===== config.mk =====
export PLATFORM = asap7
export DESIGN_NAME = imem_loader
export DESIGN_NICKNAME = d
export VERILOG_FILES = /design/src/rtl/imem_loader_pkg.sv /design/src/rtl/byte_packer.sv /design/src/rtl/imem_loader.sv
export SDC_FILE = /design/constraint.sdc
export NUM_CORES = 1
export LEC_CHECK = 0
export ABC_AREA = 1
export BUFFER_PORTS_ARGS = -buffer_cell BUFx4_ASAP7_75t_R
export CAP_MARGIN = 20
export CORE_AREA = 0.8 0.8 14.6 14.8
export CORNER = BC
export DETAILED_ROUTE_END_ITERATION = 12
export DIE_AREA = 0 0 15.4 15.6
export HOLD_SLACK_MARGIN = 2.0
export MAX_ROUTING_LAYER = M5
export PLACE_DENSITY = 0.64
export SLEW_MARGIN = 20
export SYNTH_ARGS = -nofsm -noshare
export SYNTH_HDL_FRONTEND = slang
export SYNTH_SLANG_ARGS = --single-unit

===== constraint.sdc =====
# times in ps, capacitances in fF
create_clock -name CLK -period 210 [get_ports CLK]
set_input_delay 10.5 -clock CLK [delete_from_list [all_inputs] [get_ports CLK]]
set_output_delay 10.5 -clock CLK [all_outputs]
set_load 1 [all_outputs]

===== src/rtl/imem_loader_pkg.sv =====
// Shared types and constants for the boot-time instruction-memory loader.
package imem_loader_pkg;

  typedef enum logic [2:0] {
    StIdle,
    StLoad,
    StWrite,
    StCheck,
    StDone,
    StError
  } state_e;

  localparam int unsigned BYTES_PER_WORD = 4;
  localparam int unsigned CKSUM_W        = 8;

  function automatic int unsigned imem_depth(input int unsigned addr_w);
    return 32'd1 << addr_w;
  endfunction

endpackage


===== src/rtl/byte_packer.sv =====
// Packs accepted bytes big-endian into a 32-bit word; word_o already includes
// a byte accepted this cycle so the caller can capture a full word on word_full_o.
module byte_packer
  import imem_loader_pkg::*;
(
  input  logic        clk_i,
  input  logic        rst_ni,
  input  logic        clear_i,
  input  logic        accept_i,
  input  logic [7:0]  byte_i,
  output logic [31:0] word_o,
  output logic        word_full_o
);

  localparam int unsigned IdxW = $clog2(BYTES_PER_WORD);

  logic [IdxW-1:0] idx_q, idx_d;
  logic [31:0]     word_q, word_d;

  always_comb begin
    word_d      = {word_q[23:0], byte_i};
    idx_d       = idx_q + 1'b1;
    word_full_o = accept_i && (idx_q == IdxW'(BYTES_PER_WORD - 1));
    word_o      = accept_i ? word_d : word_q;
  end

  always_ff @(posedge clk_i) begin
    if (!rst_ni || clear_i) begin
      idx_q  <= '0;
      word_q <= '0;
    end else if (accept_i) begin
      idx_q  <= idx_d;
      word_q <= word_d;
    end
  end

endmodule


===== src/rtl/imem_loader.sv =====
// Streams bytes into instruction memory and releases the CPU once the image is complete.
// Optional trailing checksum byte enabled by defining IMEM_LOADER_CHECKSUM_EN.
module imem_loader
  import imem_loader_pkg::*;
#(
  parameter int unsigned ADDR_W = 10
) (
  input  logic              CLK,
  input  logic              RST_N,
  input  logic              start,
  input  logic [ADDR_W:0]   word_count,
  input  logic              in_valid,
  input  logic [7:0]        in_data,
  output logic              in_ready,
  output logic              imem_we,
  output logic [31:0]       imem_addr,
  output logic [31:0]       imem_wd,
  output logic              busy,
  output logic              cpu_run,
  output logic              err
);

  localparam int unsigned Depth = imem_depth(ADDR_W);

  state_e          state_q;
  logic [ADDR_W:0] count_q;
  // One bit wider than the address so a full-depth load compares before wrapping.
  logic [ADDR_W:0] widx_q;
  logic [ADDR_W:0] widx_inc;
  logic            imem_we_q, cpu_run_q, err_q;
  logic [31:0]     imem_addr_q, imem_wd_q;
`ifdef IMEM_LOADER_CHECKSUM_EN
  logic [CKSUM_W-1:0] sum_q;
`endif

  logic        accept, start_ok, pk_full;
  logic [31:0] pk_word;

  always_comb begin
    in_ready = (state_q == StLoad) || (state_q == StCheck);
    busy     = (state_q == StLoad) || (state_q == StWrite) || (state_q == StCheck);
    accept   = in_valid && in_ready;
    start_ok = start && ((state_q == StIdle) || (state_q == StDone) || (state_q == StError));
    widx_inc = widx_q + 1'b1;
  end

  assign imem_we   = imem_we_q;
  assign imem_addr = imem_addr_q;
  assign imem_wd   = imem_wd_q;
  assign cpu_run   = cpu_run_q;
  assign err       = err_q;

  byte_packer u_packer (
    .clk_i       (CLK),
    .rst_ni      (RST_N),
    .clear_i     (start_ok),
    .accept_i    (accept && (state_q == StLoad)),
    .byte_i      (in_data),
    .word_o      (pk_word),
    .word_full_o (pk_full)
  );

  always_ff @(posedge CLK) begin
    if (!RST_N) begin
      state_q     <= StIdle;
      count_q     <= '0;
      widx_q      <= '0;
      imem_we_q   <= 1'b0;
      imem_addr_q <= '0;
      imem_wd_q   <= '0;
      cpu_run_q   <= 1'b0;
      err_q       <= 1'b0;
`ifdef IMEM_LOADER_CHECKSUM_EN
      sum_q       <= '0;
`endif
    end else begin
      imem_we_q <= 1'b0;
      case (state_q)
        StIdle, StDone, StError: begin
          if (start) begin
            count_q   <= word_count;
            widx_q    <= '0;
            cpu_run_q <= 1'b0;
`ifdef IMEM_LOADER_CHECKSUM_EN
            sum_q     <= '0;
`endif
            if (word_count == '0 || 32'(word_count) > Depth) begin
              state_q <= StError;
              err_q   <= 1'b1;
            end else begin
              state_q <= StLoad;
              err_q   <= 1'b0;
            end
          end
        end
        StLoad: begin
`ifdef IMEM_LOADER_CHECKSUM_EN
          if (accept) sum_q <= sum_q + in_data;
`endif
          if (pk_full) begin
            imem_we_q   <= 1'b1;
            imem_addr_q <= 32'(widx_q[ADDR_W-1:0]);
            imem_wd_q   <= pk_word;
            state_q     <= StWrite;
          end
        end
        StWrite: begin
          widx_q <= widx_inc;
          if (widx_inc == count_q) begin
`ifdef IMEM_LOADER_CHECKSUM_EN
            state_q <= StCheck;
`else
            state_q   <= StDone;
            cpu_run_q <= 1'b1;
`endif
          end else begin
            state_q <= StLoad;
          end
        end
`ifdef IMEM_LOADER_CHECKSUM_EN
        StCheck: begin
          if (in_valid) begin
            if (in_data == sum_q) begin
              state_q   <= StDone;
              cpu_run_q <= 1'b1;
            end else begin
              state_q <= StError;
              err_q   <= 1'b1;
            end
          end
        end
`endif
        default: state_q <= StIdle;
      endcase
    end
  end

endmodule

Word-level counts from Yosys, hierarchy flattened
Index checks and enable logic that the tools add are counted.

Bits in registers: 104. Input port bits: 23. Output and inout port bits: 69. Word-level logic and storage cells: 58.

Add/sub/neg operators: 2. $lt $le $gt $ge: 1. Eq/ne operators: 10. Muxes and demuxes: 13. Reductions and logical operators: 22.

Operators by type and width (number): 32-bit 2-to-1 mux (1); 11-bit one-hot mux with 2 select lines (1); 3-bit 2-to-1 mux (4); 11-bit by 1-bit adder with 11-bit output (second input constant) (1); 11-bit == test (1); 11-bit greater-than comparator (second input constant) (1); 11-bit zero test (1); 11-bit 2-to-1 mux (1); 2-bit AND reduction (5); 3-bit one-hot mux with 3 select lines (1); 1-bit logical OR (7); 3-bit by 2-bit == test with 1-bit output (second input constant) (2); 3-bit == test (second input constant) (2); 1-bit logical AND (4); 1-bit 2-to-1 mux (4); 2-bit != test (second input constant) (2); 3-bit by 1-bit == test with 1-bit output (second input constant) (1); 3-bit zero test (1); 3-bit AND reduction (1); 3-bit OR reduction (1); 2-bit by 1-bit adder with 2-bit output (second input constant) (1); 2-bit == test (second input constant) (1); 2-bit by 1-bit != test with 1-bit output (second input constant) (1); 1-bit one-hot mux with 2 select lines (1); 2 further kinds (2).

Depth between registers and ports, before layout
Word-level depth: 7. Gate-level depth with buffers: 12. Mapped depth without buffers: 11.

Modules after synthesis
A second synthesis with hierarchy kept.

Cells, all modules: 626. Area total of the unflattened synthesis: 78.353 um^2.

By module, submodules not included: imem_loader (instances 1, cells an instance 427, area each 52.342 um^2, sequential area each 20.412 um^2); byte_packer (instances 1, cells an instance 199, area each 26.011 um^2, sequential area each 9.914 um^2).

Worst setup path after synthesis
No wires, ideal clock.

Path type: reg-to-reg. From: reg state_q[2]. To: reg imem_wd_q[22], in the netlist imem_wd[22]. Library setup time: 15.1 ps. Arrival: 203.6 ps. Data required time: 194.9 ps. Slack: -8.7 ps. Cell stages (with the launch flop): 11. Path buffers: 2. Clock period less this slack: 218.7 ps. Path through: DFFHQNx1 -> INVx2 -> NOR2x2 -> NAND2x2 -> NOR2x2 -> AND3x1 -> BUFx3 -> INVx2 -> BUFx2 -> OA21x2 -> OA21x2.

Word-level cells in the longest chain between the ends: 6. Elaborated cells on any way between the ends: 8. Those cells by class: eq/ne (2); mux (1); reduce/logical (5).

Ends and longest elaborated chain: start, declared (line imem_loader.sv:25) `state_e state_q;`; start signal, assigned (line imem_loader.sv:65) `state_q <= StIdle;`; start signal, assigned (line imem_loader.sv:88) `state_q <= StError;`; start signal, assigned (line imem_loader.sv:91) `state_q <= StLoad;`; 3-bit by 1-bit == test with 1-bit output or 3-bit by 2-bit == test with 1-bit output (tied branches) (line imem_loader.sv:40) `in_ready = (state_q == StLoad) || (state_q == StCheck);`; 1-bit logical OR (*) (line imem_loader.sv:40); via in_ready (line imem_loader.sv:14) `output logic in_ready,`; 1-bit logical AND (*) (line imem_loader.sv:42) `accept = in_valid && in_ready;`; 1-bit logical AND (*) (line imem_loader.sv:57) `.accept_i (accept && (state_q == StLoad)),`; 1-bit logical AND (line byte_packer.sv:23) `word_full_o = accept_i && (idx_q == IdxW'(BYTES_PER_WORD - 1));`; 2-bit AND reduction (no line); end signal, assigned (line imem_loader.sv:103) `imem_wd_q <= pk_word;`; end, declared (line imem_loader.sv:31) `logic [31:0] imem_addr_q, imem_wd_q;`.

The timed path passes the listed nets; every way through them passes the cells marked *. A chain may end at the register's enable or synchronous reset.

Final worst setup path
From: reg widx_q[1]. To: reg cpu_run_q, in the netlist cpu_run.

Word-level cells in the longest chain between the ends: 4.

Ends and longest elaborated chain: start, declared (line imem_loader.sv:28) `logic [ADDR_W:0] widx_q;`; start signal, assigned (line imem_loader.sv:108) `widx_q <= widx_inc;`; 11-bit by 1-bit adder with 11-bit output (line imem_loader.sv:44) `widx_inc = widx_q + 1'b1;`; 11-bit == test (line imem_loader.sv:109) `if (widx_inc == count_q) begin`; 2-bit by 1-bit != test with 1-bit output (no line); 3-bit AND reduction (no line); end signal, assigned (line imem_loader.sv:71) `cpu_run_q <= 1'b0;`; end signal, assigned (line imem_loader.sv:83) `cpu_run_q <= 1'b0;`; end signal, assigned (line imem_loader.sv:114) `cpu_run_q <= 1'b1;`; end, declared (line imem_loader.sv:30) `logic imem_we_q, cpu_run_q, err_q;`.

Every way passes these cells.

==> impl_metrics.toml <==
[status]
status = "complete, no violations"

[routing]
totalWireLength_um = 1440
viasPerCell = 6.23
wl_per_cell_um = 1.76
vias = 5081
ant_nets = 0
drtIter0Drc = 128
wl_m3_um = 668
route.m4.wl_um = 94
m2_length_um = 613
drc = 0
drtPass1Iterations = 4

[timing]
slew_violations = 0
finClkSkew_ps = 3.73
final.period_utilization_pct = 96.5
worst_slew_pin_slew_ps = 93.4
rsz0062_at_grt = "true"
finalHoldViolCount = 0
max_freq_mhz = 4940
relSlewSlack_pct = 70.8
finalSetupViolCount = 0
finalSetupTns_ps = 0
min_period_ps = 203
fin_ws_ps = 7.37

[power]
p_leak_nw = 60.9
ir_worst_vdd_uv = 5320
powerDensity_nw_per_um2 = 18100

[synth]
yosysWarnings = 1
syn_inst = 581
synth_top_area_share_pct = 40.9
synth_area_um2 = 74.1
synth-seq-cells = 104
postSynthAreaPerCell_um2 = 0.128
ys_top_cells_by_area = "DFFHQNx1 (41%), OA21x2 (15%), AND2x2 (5.7%)"
yosysSeqAreaShare_pct = 40.9
ys_types = 26
synth_top_cell_by_area = "DFFHQNx1"

[clock_tree]
htree_levels = 3
clock_latency_ps = 50
cts_sinks = 104
clock_path_buffers = 2
cts_tree = "done"
clk_pin_slew_ps = 25
cts_inserted_buffers = 9
cts_root_buffer = "BUFx4"

[global_routing]
gr-total-overflow = 0
grt_pass1_vias = 4972
grtUsageTotal_pct = 9.72
grt_max_degree = 42
grt_pass1_wl_um = 2350

[cells_and_area]
regArea_um2 = 30.3
drive_gt1_share_pct = 48.5
final_core_util_pct = 47.7
final_cells = 815
fin_nets = 731
final_area_um2 = 90.4
layout_common_cells = "OA21x2 (110), DFFHQNx1 (104), INVx1 (83)"
multi_input_area_um2 = 35.9
layout_commonest_cell = "OA21x2"
antennaDiodeCount = 0
fillers = 986
area_delta_synth_final_pct = 22.1

[die]
die_area_um2 = 240
die_x_um = 15.4
num_rows = 51
start_util_pct = 39.1
io_pins = 92
die_h_um = 15.6
core-area_um2 = 190

[setup_path]
path_class = "reg -> reg"
path_cells = "NOR2x2 -> NAND2x2 -> NOR2x2 -> NAND2x2 -> OAI21x1 -> AOI21x1 -> NOR2x1 -> NOR2x1 -> NAND3x1 -> AOI21x1"
crit_path_end_kind = "register"
slowest_stage = "DFFHQNx1"
crit_arrival_ps = 244
critPathRequiredTime_ps = 251
path_delay_family = "simple AND/OR/NAND/NOR gates"
cpPeakStageDelay_ps = 47
timing.critical_path.from_type = "register"
crit_fanout = 5
path_buf_inv = 0

[flow_run]
drv_cap = 0

[placed_design]
post-place-ws_ps = 4.78
port_buffers = 69
postPlaceCellArea_um2 = 84.0
hpwlAfterDp_um = 1050
place_congestion = 0.595
dp.cells = 748

[worst_hold_path]
holdCritPathClass = "in -> reg"
==> worst min-delay path, delay by kind of cell <==
| kind | cells | cell delay [ps] |
|---|---|---|
| buffers and inverters | 2 | 27 |
| AO/OA/AOI/OAI | 1 | 16 |
| AND/OR/NAND/NOR | 1 | 15 |
==> cells by family (layout without fill, tap and decap cells) <==
kind of cell	Yosys count	after routing	synth area share (%)
XOR/XNOR	8	8	1.73
flip-flops	104	104	40.9
buffers and inverters	142	253	10.7
other	1	22	0.0590
AO/OA/AOI/OAI	200	200	29.0
AND/OR/NAND/NOR	126	126	17.6
==> cell usage after synthesis, drive strengths merged <==
cell / instances
XNOR2: 1
NOR2: 30
OR5: 1
OAI21: 17
AO22: 14
AOI21: 35
XOR2: 7
AND2: 48
NAND2: 21
TIELO: 1
AO21: 16
OR2: 1
OR4: 1
INV: 86
AND3: 4
OA21: 110
DFFHQN: 104
NOR3: 6
AO32: 8
NAND3: 14
BUF: 56
==> what timing repair did <==
item                       in CTS  in global routing
setup endpoints to repair       0                 12
setup buffers                   0                  2
gates resized for setup         0                  2
hold buffers                   48                  1
hold endpoints to repair       36                  1
==> routing by layer <==
metal / vias to the layer above / track usage (%) / share of wire [%]
M1: 2093 / - / -
M2: 2701 / 17.3 / 43
M3: 218 / 14.4 / 46
M4: 69 / 1.86 / 6.5
M5: 0 / 3.04 / 4.2
M6: 0 / - / 0
M7: - / - / 0
==> area by class of cell <==
| type | instances | area share [%] |
|---|---|---|
| multi-input combinational | 334 | 39.7 |
| sequential | 104 | 33.5 |
| timing repair buffer | 151 | 15.3 |
| inverter | 86 | 4.22 |
| tap | 102 | 3.29 |
| clock buffer | 12 | 1.89 |
| tie | 22 | 1.06 |
| clock inverter | 4 | 0.984 |
==> registers in the layout (all words and copies together), names as in the netlist <==
| register | count |
|---|---|
| imem_addr | 10 |
| count_q | 11 |
| u_packer.word_q | 32 |
| u_packer.idx_q | 2 |
| state_q | 3 |
| err | 1 |
| imem_wd | 32 |
| widx_q | 11 |
| cpu_run | 1 |
| imem_we | 1 |
==> path summary, 6_finish.rpt <==
path	startpoint	endpoint	slack [ps]	cells after the start
setup / recovery	widx_q[1]$_SDFFE_PN0P_	cpu_run$_SDFFE_PN0P_	7	10
hold / removal	in_data[2]	u_packer.word_q[2]$_SDFF_PP0_	5	4
setup reg to reg	widx_q[1]$_SDFFE_PN0P_	cpu_run$_SDFFE_PN0P_	7	10
hold reg to reg	u_packer.idx_q[0]$_SDFFE_PP0P_	u_packer.idx_q[0]$_SDFFE_PP0P_	46	2
==> metrics by stage <==
step | total power, mW | hold slack, ps
after detailed placement | 1.13 | 32.8
after global routing | 1.68 | 2.19
after CTS | 1.64 | 2.69
final | 1.64 | 4.77
after floorplan | 1.09 | 14.9
after global placement | 1.13 | 32.6
==> power by group <==
group	internal, mW	switching [mW]
Sequential	0.785	0.0197
Clock	0.230	0.284
Combinational	0.155	0.162
Power figures use the tool's default switching activity.
